File: src/rtl/proc_8085_seq.sv
`default_nettype none
// +--------------------------------------------------------------------------+
// | proc_8085_seq: 8085-style T-state sequencer for MOV/ALU/MVI/JMP/HLT.     |
// | Revision: 1.0                                                            |
// +--------------------------------------------------------------------------+
module proc_8085_seq #(
  parameter logic [2:0] REG_A_CODE = 3'b111,
  parameter logic [2:0] REG_B_CODE = 3'b000,
  parameter logic [2:0] REG_C_CODE = 3'b001,
  parameter logic [2:0] REG_D_CODE = 3'b010
) (
  input  logic        clock,
  input  logic        reset,
  input  logic [7:0]  d,
  output logic        ale,
  output logic        rd_n,
  output logic        pc_inc,
  output logic        pc_load,
  output logic [15:0] branch_address,
  output logic [2:0]  op1_select,
  output logic [2:0]  op2_select,
  output logic [2:0]  alu_ctrl,
  output logic [1:0]  wr_src,
  output logic [7:0]  wr_data,
  output logic        enable_reg_a,
  output logic        enable_reg_b,
  output logic        enable_reg_c,
  output logic        enable_reg_d,
  output logic [1:0]  mcycle,
  output logic        halted
);

  typedef enum logic [2:0] {ST_T1, ST_T2, ST_T3, ST_EX, ST_HALT} state_t;
  typedef enum logic [2:0] {CL_NOP, CL_MOV, CL_ALU, CL_MVI, CL_JMP} cls_t;

  localparam logic [1:0] c_MC_OF  = 2'b00;
  localparam logic [1:0] c_MC_OP1 = 2'b01;
  localparam logic [1:0] c_MC_OP2 = 2'b10;
  localparam logic [1:0] c_MC_HLT = 2'b11;

  state_t      r_state, w_state_nx;
  logic [1:0]  r_mc, w_mc_nx;
  cls_t        r_cls, w_cls_dec;
  logic        w_is_hlt;
  logic [2:0]  r_dst;
  logic [7:0]  r_lo;
  logic [7:0]  r_wr_data;
  logic [2:0]  r_op1, r_op2, r_alu;
  logic [1:0]  r_wr_src;
  logic [15:0] r_ba;
  logic [2:0]  w_dst;
  logic        w_we;

  always_comb begin
    w_is_hlt  = (d == 8'h76);
    w_cls_dec = CL_NOP;
    if (w_is_hlt)
      w_cls_dec = CL_NOP;
    else if (d[7:6] == 2'b01)
      w_cls_dec = CL_MOV;
    else if (d[7:6] == 2'b10)
      w_cls_dec = CL_ALU;
    else if (d[7:6] == 2'b00 && d[2:0] == 3'b110)
      w_cls_dec = CL_MVI;
    else if (d == 8'hC3)
      w_cls_dec = CL_JMP;
  end

  always_ff @(posedge clock) begin
    if (reset) begin
      r_state <= ST_T1;
      r_mc    <= c_MC_OF;
    end else begin
      r_state <= w_state_nx;
      r_mc    <= w_mc_nx;
    end
  end

  always_comb begin
    w_state_nx = r_state;
    w_mc_nx    = r_mc;
    case (r_state)
      ST_T1: w_state_nx = ST_T2;
      ST_T2: w_state_nx = ST_T3;
      ST_T3: begin
        case (r_mc)
          c_MC_OF: begin
            if (w_is_hlt) begin
              w_state_nx = ST_HALT;
              w_mc_nx    = c_MC_HLT;
            end else if (w_cls_dec == CL_MVI || w_cls_dec == CL_JMP) begin
              w_state_nx = ST_T1;
              w_mc_nx    = c_MC_OP1;
            end else begin
              w_state_nx = ST_EX;
            end
          end
          c_MC_OP1: begin
            if (r_cls == CL_JMP) begin
              w_state_nx = ST_T1;
              w_mc_nx    = c_MC_OP2;
            end else begin
              w_state_nx = ST_EX;
            end
          end
          default: w_state_nx = ST_EX;
        endcase
      end
      ST_EX: begin
        w_state_nx = ST_T1;
        w_mc_nx    = c_MC_OF;
      end
      ST_HALT: w_state_nx = ST_HALT;
      default: begin
        w_state_nx = ST_T1;
        w_mc_nx    = c_MC_OF;
      end
    endcase
  end

  // Execute-phase controls load on the T3 edge that enters EX, so they are
  // valid throughout EX and simply persist afterwards.
  always_ff @(posedge clock) begin
    if (reset) begin
      r_cls     <= CL_NOP;
      r_dst     <= 3'b000;
      r_lo      <= 8'h00;
      r_wr_data <= 8'h00;
      r_op1     <= 3'b000;
      r_op2     <= 3'b000;
      r_alu     <= 3'b000;
      r_wr_src  <= 2'b00;
      r_ba      <= 16'h0000;
    end else if (r_state == ST_T3) begin
      case (r_mc)
        c_MC_OF: begin
          r_cls <= w_cls_dec;
          r_dst <= d[5:3];
          if (w_cls_dec == CL_MOV) begin
            r_op2    <= d[2:0];
            r_wr_src <= 2'b10;
          end else if (w_cls_dec == CL_ALU) begin
            r_op1    <= REG_A_CODE;
            r_op2    <= d[2:0];
            r_alu    <= d[5:3];
            r_wr_src <= 2'b00;
          end
        end
        c_MC_OP1: begin
          r_lo <= d;
          if (r_cls == CL_MVI) begin
            r_wr_data <= d;
            r_wr_src  <= 2'b01;
          end
        end
        c_MC_OP2: r_ba <= {d, r_lo};
        default: ;
      endcase
    end
  end

  // Priority chain keeps a single enable even if register codes collide.
  always_comb begin
    w_dst        = r_dst;
    w_we         = 1'b0;
    enable_reg_a = 1'b0;
    enable_reg_b = 1'b0;
    enable_reg_c = 1'b0;
    enable_reg_d = 1'b0;
    if (!reset && r_state == ST_EX) begin
      case (r_cls)
        CL_MOV, CL_MVI: w_we = 1'b1;
        CL_ALU: begin
          w_dst = REG_A_CODE;
          w_we  = (r_dst != 3'b111);
        end
        default: w_we = 1'b0;
      endcase
    end
    if (w_we) begin
      if (w_dst == REG_A_CODE)      enable_reg_a = 1'b1;
      else if (w_dst == REG_B_CODE) enable_reg_b = 1'b1;
      else if (w_dst == REG_C_CODE) enable_reg_c = 1'b1;
      else if (w_dst == REG_D_CODE) enable_reg_d = 1'b1;
    end
  end

  assign ale            = !reset && (r_state == ST_T1);
  assign rd_n           = reset || !(r_state == ST_T2 || r_state == ST_T3);
  assign pc_inc         = !reset && (r_state == ST_T3);
  assign pc_load        = !reset && (r_state == ST_EX) && (r_cls == CL_JMP);
  assign halted         = !reset && (r_state == ST_HALT);
  assign mcycle         = reset ? c_MC_OF : r_mc;
  assign branch_address = reset ? 16'h0000 : r_ba;
  assign op1_select     = reset ? 3'b000 : r_op1;
  assign op2_select     = reset ? 3'b000 : r_op2;
  assign alu_ctrl       = reset ? 3'b000 : r_alu;
  assign wr_src         = reset ? 2'b00 : r_wr_src;
  assign wr_data        = reset ? 8'h00 : r_wr_data;

endmodule
`default_nettype wire

File: config.mk
export PLATFORM = asap7
export DESIGN_NAME = proc_8085_seq
export DESIGN_NICKNAME = d
export VERILOG_FILES = /design/src/rtl/proc_8085_seq.sv
export SDC_FILE = /design/constraint.sdc
export NUM_CORES = 1
export LEC_CHECK = 0
export ABC_CLOCK_PERIOD_IN_PS = 340
export BUFFER_PORTS_ARGS = -buffer_cell BUFx2_ASAP7_75t_R
export CAP_MARGIN = 5
export CORE_ASPECT_RATIO = 1.1
export CORE_UTILIZATION = 55
export CORNER = TC
export DETAILED_ROUTE_END_ITERATION = 6
export GPL_TIMING_DRIVEN = 1
export HOLD_SLACK_MARGIN = 15.0
export PLACE_DENSITY = 0.8
export REMOVE_ABC_BUFFERS = 1
export SLEW_MARGIN = 20
export SYNTH_ARGS = -nofsm -noshare
export SYNTH_HDL_FRONTEND = slang
export SYNTH_SLANG_ARGS = --single-unit
File: constraint.sdc
# times in ps, capacitances in fF
create_clock -name clock -period 340 [get_ports clock]
set_clock_uncertainty 15 [all_clocks]
set_input_delay 34 -clock clock [delete_from_list [all_inputs] [get_ports clock]]
set_output_delay 34 -clock clock [all_outputs]
set_load 5 [all_outputs]
==> results.cfg, run 1 <==
[sta]
finalSetupViolCount = 0
slew_viol_final = 0
clock.fmax_mhz = 3030
rsz0062_at_grt = false
slew_headroom_pct = 70.8
setup_ws_ps = 10.4
fin_crit_sh_pct = 97.0
holdWs_ps = 20.7
period_minus_slack_ps = 330
tightest_slew_ps = 93.4
finalHoldViolations = 0
setup_tns_ps = 0

[synth]
synth_most_common_cell = DFFHQNx1
yosysUniqueCellTypes = 34
netlist_area_sq_um = 38.3
synth-seq-cells = 52
synth_seq_area_share_pct = 39.6
synth_top_flop_cell = DFFHQNx1
avgSynthCellArea_sq_um = 0.130
ys_top_cells_by_area = DFFHQNx1 (40%), OA211x2 (10%), NOR2x1 (9.1%), NAND2x1 (8.7%), OA22x2 (4.2%)
netlist_top_cells_count = DFFHQNx1 (52), NOR2x1 (40), NAND2x1 (38)
async_flop_share_pct = 0
ys_warn_count = 1
synth_top_area_cell = DFFHQNx1
synth_top_area_share_pct = 39.6
synth_cells = 294

[global_route]
grt_pass1_wl_um = 1220
first_global_vias = 2719
grt_usage_pct = 8.79
grt_max_degree = 39
overflow = 0

[setup_path]
cp.required_ps = 291
crit_arrival_ps = 281
worstSetupPathType = flip-flop to output pin
critPathLaunchType = flip-flop
cp_max_fo = 7
end_kind = output pin
rrSetupSlack_ps = 32

[die]
die_w_um = 9.96
fp.dieH_um = 10.8
fp.dieArea_sq_um = 107
start_util_pct = 56.3
row_count = 32
io_pins = 56
core_sq_um = 68.1

[route]
ant_nets = 0
dr_wl_m4_um = 82
wl_per_cell_um = 1.75
vias = 2900
drtIter0Drc = 87
drcViolationCount = 0
first_pass_iters = 4
wl_m3_um = 368
vias_per_cell = 6.78
m2_length_um = 269
routed_wl_um = 751

[clock_network]
clock_latency_ps = 60
clk_pin_slew_ps = 50
cts_sinks = 52
cts_tree = done
cts_buffers = 5
clockBufferDepth = 2
root_buffer = BUFx2
h-tree-depth = 2

[job]
drv_cap = 0

[placement]
hpwlAfterDp_um = 516
port_buffers = 55
gp_congestion = 0.542
dp_slack_ps = 39.9

[power_and_ir_drop]
power_density_nw_per_um2 = 7370
swShare_pct = 30.0
switchingPower_uw = 100
vdd_drop_max_mv = 2.41
p_leak_nw = 43.5
internal_power_uw = 233
power_frac_comb_pct = 17.7
power_frac_clock_pct = 24.7
seqPwrFrac_pct = 57.6
power_uw = 333

[finish]
fin_util_pct = 66.3
fillers = 379
nNetsFinal = 373
layout-drive-gt1-share_pct = 45.1
area_growth_pct = 17.9
diodes = 0

[run_status]
status = complete, no violations

[hold_path]
hold_path.class = primary input to flip-flop
[critical path, cell delays in order, from the launching register on]
cell      delay [ps]
DFFHQNx1          86
NOR2x1            22
AND3x1            30
AND3x1            32
AND3x1            27
BUFx3             24
[flip-flops by register name, summed over array words and instances, names as in the netlist]
signal,count
r_lo,8
r_op1,1
r_mc,2
r_wr_src,2
r_alu,3
r_dst,3
r_state,3
r_op2,3
r_ba,16
r_wr_data,8
r_cls,3
[power by group through the flow]
| stage | sequential (mW) | clock [mW] | combinational [mW] |
|---|---|---|---|
| floorplan | 0.200 | 0 | 0.0366 |
| global placement | 0.201 | 0 | 0.0524 |
| detailed placement | 0.201 | 0 | 0.0525 |
| CTS | 0.192 | 0.0833 | 0.0579 |
| global route | 0.192 | 0.0876 | 0.0614 |
| finish | 0.192 | 0.0823 | 0.0590 |
[metal layers]
layer	vias to the layer above	global-route usage [%]	share of wire, %
M7	-	0	0
M5	0	2.84	4.0
M2	1534	18.9	36
M6	0	0	0
M4	32	2.98	11
M3	190	18.0	49
M1	1144	-	-
[what timing repair did]
| action | in CTS | in global routing |
|---|---|---|
| setup buffers | 2 | 1 |
| hold endpoints to repair | 29 | 0 |
| gates resized for setup | 1 | 3 |
| hold buffers | 20 | 0 |
| endpoints found under the setup margin | 3 | 3 |
[metrics by stage]
stage          cell area [sq um]  std cells
2_1_floorplan               36.2        273
3_3_place_gp                42.7        398
3_5_place_dp                42.7        398
4_1_cts                     45.1        428
5_1_grt                     45.2        428
6_report                    45.2        428
[worst paths after layout]
path / cells after the start / end / start
max: 5 / enable_reg_c / r_state[0]$_SDFF_PP0_
max reg2reg: 6 / r_op2[1]$_SDFFE_PP0P_ / r_state[0]$_SDFF_PP0_
min reg2reg: 2 / r_wr_data[0]$_SDFFE_PP0P_ / r_wr_data[0]$_SDFFE_PP0P_
min: 4 / r_alu[0]$_SDFFE_PP0P_ / d[3]
[logic make-up after synthesis]
logic type,synth area share (%)
flops,39.6
compound gates,20.8
simple gates,30.8
xor+xnor,0.418
buf+inv,8.48
[placed cells by master (no fill, tap or decap), drive strengths merged, types with 2 or more instances in the layout]
cell,count
AO21,12
DFFHQN,52
OR2,4
OA211,34
NAND2,38
AO32,2
OA21,4
OR5,3
NOR2,41
BUF,88
AND3,18
OR3,9
OA22,11
AND2,9
INV,26
AND4,4
[cell type report]
class | instances | area [sq um] | area share [%]
well taps | 64 | 1.87 | 4.13
inverters | 24 | 1.14 | 2.52
repair buffers | 83 | 6.27 | 13.9
multi-input cells | 197 | 19.9 | 44.1
flip-flops and latches | 52 | 15.2 | 33.6
clock buffers | 5 | 0.365 | 0.807
clock inverters | 3 | 0.467 | 1.03
Note: power is estimated with default switching activity, not from simulation.
==> run 2, diff against run 1 <==
--- a/config.mk
+++ b/config.mk
@@ -7,7 +7,6 @@
 export LEC_CHECK = 0
 export ABC_CLOCK_PERIOD_IN_PS = 340
 export BUFFER_PORTS_ARGS = -buffer_cell BUFx2_ASAP7_75t_R
-export CAP_MARGIN = 5
 export CORE_ASPECT_RATIO = 1.1
 export CORE_UTILIZATION = 55
 export CORNER = TC
@@ -15,7 +14,7 @@
 export GPL_TIMING_DRIVEN = 1
 export HOLD_SLACK_MARGIN = 15.0
 export PLACE_DENSITY = 0.8
-export REMOVE_ABC_BUFFERS = 1
+export SKIP_LAST_GASP = 1
 export SLEW_MARGIN = 20
 export SYNTH_ARGS = -nofsm -noshare
 export SYNTH_HDL_FRONTEND = slang
==> run 2 against run 1 <==
Routed wire length increased by 1.3%. Clock power grew 37%. Cell area grew 1.4%. Register-to-register slack gained 12 ps. Maximum frequency fell by 1.1%. Combinational power about the same. Utilization increased by 0.90 points. Sequential share of layout area fell by 0.42 points. First-iteration DRC count down 37%. Largest cell class unchanged.
==> results.cfg, run 2 (synthesized netlist as in run 1, its figures left out) <==
[sta]
finalSetupViolCount = 0
period_minus_slack_ps = 333
slew_headroom_pct = 75.6
rsz0062_at_grt = false
finalHoldViolations = 0
setup_tns_ps = 0
holdWs_ps = 15.7
fin_crit_sh_pct = 98.1
clock.fmax_mhz = 3000
slew_viol_final = 0
tightest_slew_ps = 77.9
setup_ws_ps = 6.62

[route]
vias = 2936
wl_per_cell_um = 1.76
routed_wl_um = 761
drtIter0Drc = 55
first_pass_iters = 4
vias_per_cell = 6.80
ant_nets = 0
drcViolationCount = 0

[die]
row_count = 32
fp.dieH_um = 10.8
io_pins = 56
fp.dieArea_sq_um = 107
start_util_pct = 56.3
die_w_um = 9.96
core_sq_um = 68.1

[job]
drv_cap = 0

[global_route]
grt-busiest-layer = M3
gr-usage-m3_pct = 18.7
overflow = 0
grt_max_degree = 34
m2_usage_pct = 18.5
grt_usage_pct = 8.81
grt_pass1_wl_um = 1210
grt_use_m4_pct = 2.59
first_global_vias = 2700

[clock_network]
clockBufferDepth = 2
cts_buffers = 5
clock_latency_ps = 59
root_buffer = BUFx2
cts_sinks = 52
clk_pin_slew_ps = 47
cts_tree = done
h-tree-depth = 2

[placement]
dp_slack_ps = 41.1
hpwlAfterDp_um = 517
dp_cells = 398
port_buffers = 55
gp_congestion = 0.529

[setup_path]
rr_startpoint = r_state[0]$_SDFF_PP0_
worstSetupPathType = flip-flop to output pin
crit_start = r_state[0]$_SDFF_PP0_
end_kind = output pin
crit_arrival_ps = 284
critPathLaunchType = flip-flop
cp.required_ps = 291
cp_max_fo = 9

[finish]
final_common_cell = BUFx2
fin_util_pct = 67.2
fin_cells = 432
final_cell_mix = BUFx2 (78), DFFHQNx1 (51), NOR2x1 (40)
layout-drive-gt1-share_pct = 45.9
regMostFlops = r_ba
area_growth_pct = 19.5
top_regs = r_ba (16), r_lo (8), r_wr_data (8)
nNetsFinal = 378
largest_reg_flops = 16
diodes = 0

[hold_path]
hp-start = d[2]
hold_path.class = primary input to flip-flop

[power_and_ir_drop]
p_leak_nw = 45.0
vdd_drop_max_mv = 2.47
power_density_nw_per_um2 = 7970

[run_status]
status = complete, no violations

[synth]
syn-num-nets = 304
[run 2: worst paths after layout]
path | endpoint | slack [ps] | cells after the start
max | enable_reg_d | 7 | 5
min | r_op2[2]$_SDFFE_PP0P_ | 16 | 3
max reg2reg | r_ba[11]$_SDFFE_PP0P_ | 43 | 6
min reg2reg | r_ba[4]$_SDFFE_PP0P_ | 56 | 2
[run 2: repair_timing]
action / CTS / global route
gates resized for setup: 1 / 4
hold buffers: 20 / 1
setup buffers: 2 / 4
hold endpoints to repair: 29 / 1
endpoints found under the setup margin: 3 / 3
[run 2: area by class of cell]
class,instances,area [sq um]
inverter,24,1.14
clock buffer,7,1.01
fill,383,22.3
tap,64,1.87
timing repair buffer,88,6.69
sequential,52,15.2
multi-input combinational,197,19.9
[run 2: report_power, final]
part / total (mW) / internal, mW / switching (mW)
Combinational: 0.0593 / 0.0265 / 0.0328
Sequential: 0.192 / 0.187 / 0.00529
Clock: 0.113 / 0.0565 / 0.0568
[run 2: routing by layer]
layer | routed length, um | vias up
M1 | - | 1153
M2 | 273 | 1567
M3 | 381 | 180
M4 | 76 | 36
M5 | 30 | 0
M6 | 0 | 0
M7 | 0 | -
[run 2: critical path: stages, from the launching register on]
cell and delay (ps):
DFFHQNx2 90, NOR2x1 22, AND3x1 30, AND3x1 32, AND3x1 27, BUFx3 24
[run 2: per-stage QoR]
step	instance area, sq um	total power, mW
2_1_floorplan	38.3	0.245
3_3_place_gp	42.7	0.253
3_5_place_dp	42.7	0.253
4_1_cts	45.3	0.363
5_1_grt	45.8	0.372
6_report	45.8	0.365
==> run 3, diff against run 2 <==
--- a/config.mk
+++ b/config.mk
@@ -5,15 +5,15 @@
 export SDC_FILE = /design/constraint.sdc
 export NUM_CORES = 1
 export LEC_CHECK = 0
-export ABC_CLOCK_PERIOD_IN_PS = 340
+export ABC_CLOCK_PERIOD_IN_PS = 285
 export BUFFER_PORTS_ARGS = -buffer_cell BUFx2_ASAP7_75t_R
 export CORE_ASPECT_RATIO = 1.1
-export CORE_UTILIZATION = 55
+export CORE_UTILIZATION = 51
 export CORNER = TC
 export DETAILED_ROUTE_END_ITERATION = 6
 export GPL_TIMING_DRIVEN = 1
 export HOLD_SLACK_MARGIN = 15.0
-export PLACE_DENSITY = 0.8
+export PLACE_DENSITY = 0.78
 export SKIP_LAST_GASP = 1
 export SLEW_MARGIN = 20
 export SYNTH_ARGS = -nofsm -noshare
==> constraint.sdc (replaced) <==
# times in ps, capacitances in fF
create_clock -name clock -period 285 [get_ports clock]
set_clock_uncertainty 15 [all_clocks]
set_input_delay 28.5 -clock clock [delete_from_list [all_inputs] [get_ports clock]]
set_output_delay 28.5 -clock clock [all_outputs]
set_load 5 [all_outputs]
==> run 3 against run 2 <==
The flow now finishes with violations (setup timing). Hold slack got worse by 0.34 ps. Register-to-register slack worse by 50 ps. Non-clock buffer count up 18. Die area increased by 6.3%. Critical path depth increased by 1. Utilization down 1.6 points. Cell area rose by 4.9%. Via count increased by 2.9%. Worst setup slack worse by 45 ps. Critical path type unchanged. Largest cell class unchanged.
==> results.cfg, run 3 (synthesized netlist as in run 1, its figures left out) <==
[run_status]
status = complete, but fails checks
violations = setup timing

[power_and_ir_drop]
p_leak_nw = 49.0
power_density_nw_per_um2 = 9340
seqPwrFrac_pct = 50.6
power_frac_clock_pct = 29.0
power_frac_comb_pct = 20.3
switchingPower_uw = 121
vdd_drop_max_mv = 3.47
internal_power_uw = 327
swShare_pct = 27.1

[finish]
fin_cells = 453
area_growth_pct = 25.3
nNetsFinal = 396
final_common_cell = BUFx2
largest_reg_flops = 16
final_area_sq_um = 48.0
diodes = 0
regMostFlops = r_ba
final_cell_mix = BUFx2 (74), DFFHQNx1 (52), NOR2x1 (40)
layout-drive-gt1-share_pct = 49.4
top_regs = r_ba (16), r_lo (8), r_wr_data (8)

[hold_path]
hold_path.class = primary input to flip-flop
min_to = r_wr_data[6]$_SDFFE_PP0P_
whs_path_depth = 4
hp-start = d[6]

[placement]
gp_congestion = 0.535
dp_slack_ps = 14.4
place_area_sq_um = 43.5
port_buffers = 55
hpwlAfterDp_um = 537
dp_cells = 408

[sta]
finalHoldViolations = 0
clock.fmax_mhz = 3090
slew_viol_final = 0
rsz0062_at_grt = true
slew_headroom_pct = 69.9
period_minus_slack_ps = 324
tightest_slew_ps = 96.2
setup_ws_ps = -38.7
finalSetupViolCount = 9
fin_crit_sh_pct = 114
holdWs_ps = 15.3

[route]
vias_per_cell = 6.67
routed_wl_um = 796
ant_nets = 0
wl_m3_um = 404
drtIter0Drc = 66
wl_per_cell_um = 1.76
drcViolationCount = 0
vias = 3021
first_pass_iters = 2
m2_length_um = 291
dr_wl_m4_um = 75

[setup_path]
rr_startpoint = r_state[2]$_SDFF_PP0_
cp.required_ps = 242
crit_arrival_ps = 280
rrSetupSlack_ps = -7
critPathLaunchType = flip-flop
rr_worst_depth = 8
r2r_end = r_cls[1]$_SDFFE_PP0P_
end_kind = output pin
cp_max_fo = 4
worstSetupPathType = flip-flop to output pin

[die]
die_w_um = 10.3
core_sq_um = 73.1
fp.dieH_um = 11.1
start_util_pct = 52.4
fp.dieArea_sq_um = 114
row_count = 33
io_pins = 56

[job]
drv_cap = 0

[global_route]
grt_usage_pct = 8.45
first_global_vias = 2797
overflow = 0
grt_pass1_wl_um = 1270
grt_max_degree = 38

[clock_network]
cts_buffers = 5
cts_sinks = 52
clk_pin_slew_ps = 51
cts_tree = done
clockBufferDepth = 2
h-tree-depth = 2
clock_latency_ps = 60
root_buffer = BUFx2

[synth]
syn-num-nets = 304
-- run 3: cell types whose count changed in the layout (fill, tap and decap cells not counted), sizes merged --
cell / change
INV: +1
BUF: +18
-- run 3: layout make-up --
cell class                 instances  area, sq um
multi-input combinational        197         20.2
sequential                        52         15.2
clock buffer                       7        0.875
clock inverter                     1        0.102
tap                               66         1.92
fill                             389         25.1
timing repair buffer             106         8.63
inverter                          24         1.14
-- run 3: worst max path at each step --
stage | start | to | slack [ps] | cells after the start
after floorplan | r_state[1]$_SDFF_PP0_ | r_op2[0]$_SDFFE_PP0P_ | 10 | 6
after global placement | r_state[2]$_SDFF_PP0_ | enable_reg_b | 18 | 6
after detailed placement | r_state[2]$_SDFF_PP0_ | enable_reg_b | 14 | 6
after CTS | r_state[0]$_SDFF_PP0_ | enable_reg_b | -41 | 6
after global routing | r_state[1]$_SDFF_PP0_ | enable_reg_d | -48 | 6
final | r_state[1]$_SDFF_PP0_ | enable_reg_b | -39 | 6
-- run 3: critical path: stages, from the launching register on --
cell,delay (ps)
DFFHQNx1,67
INVx2,18
AND2x4,23
AND3x1,27
AND3x1,32
AND3x1,28
BUFx3,24
-- run 3: power by group through the flow --
| stage | Sequential, mW | Combinational [mW] | Clock, mW |
|---|---|---|---|
| after floorplan | 0.237 | 0.0547 | 0 |
| after global placement | 0.238 | 0.0673 | 0 |
| after detailed placement | 0.238 | 0.0674 | 0 |
| after CTS | 0.228 | 0.0821 | 0.131 |
| after global routing | 0.227 | 0.0945 | 0.135 |
| final | 0.227 | 0.0912 | 0.130 |
-- run 3: layer usage --
metal | track usage, % | share of wire, %
M7 | 0 | 0
M6 | 0 | 0
M5 | 2.51 | 3.0
M4 | 2.65 | 9.4
M3 | 18.0 | 51
M2 | 17.7 | 37
-- run 3: through the flow --
step	utilization [%]	TNS (ps)	total power, mW
floorplan	-	0	0.292
detailed placement	59.4	0	0.305
finish	65.7	-162	0.448
CTS	64.3	-403	0.441
global placement	59.4	0	0.305
global route	65.7	-240	0.457
-- run 3: timing repair --
item | CTS | global route
hold buffers | 20 | 1
endpoints found under the setup margin | 8 | 40
endpoints found under the hold margin | 32 | 1
pin swaps | 3 | 4
gates resized for setup | 15 | 11
setup buffers | 9 | 8
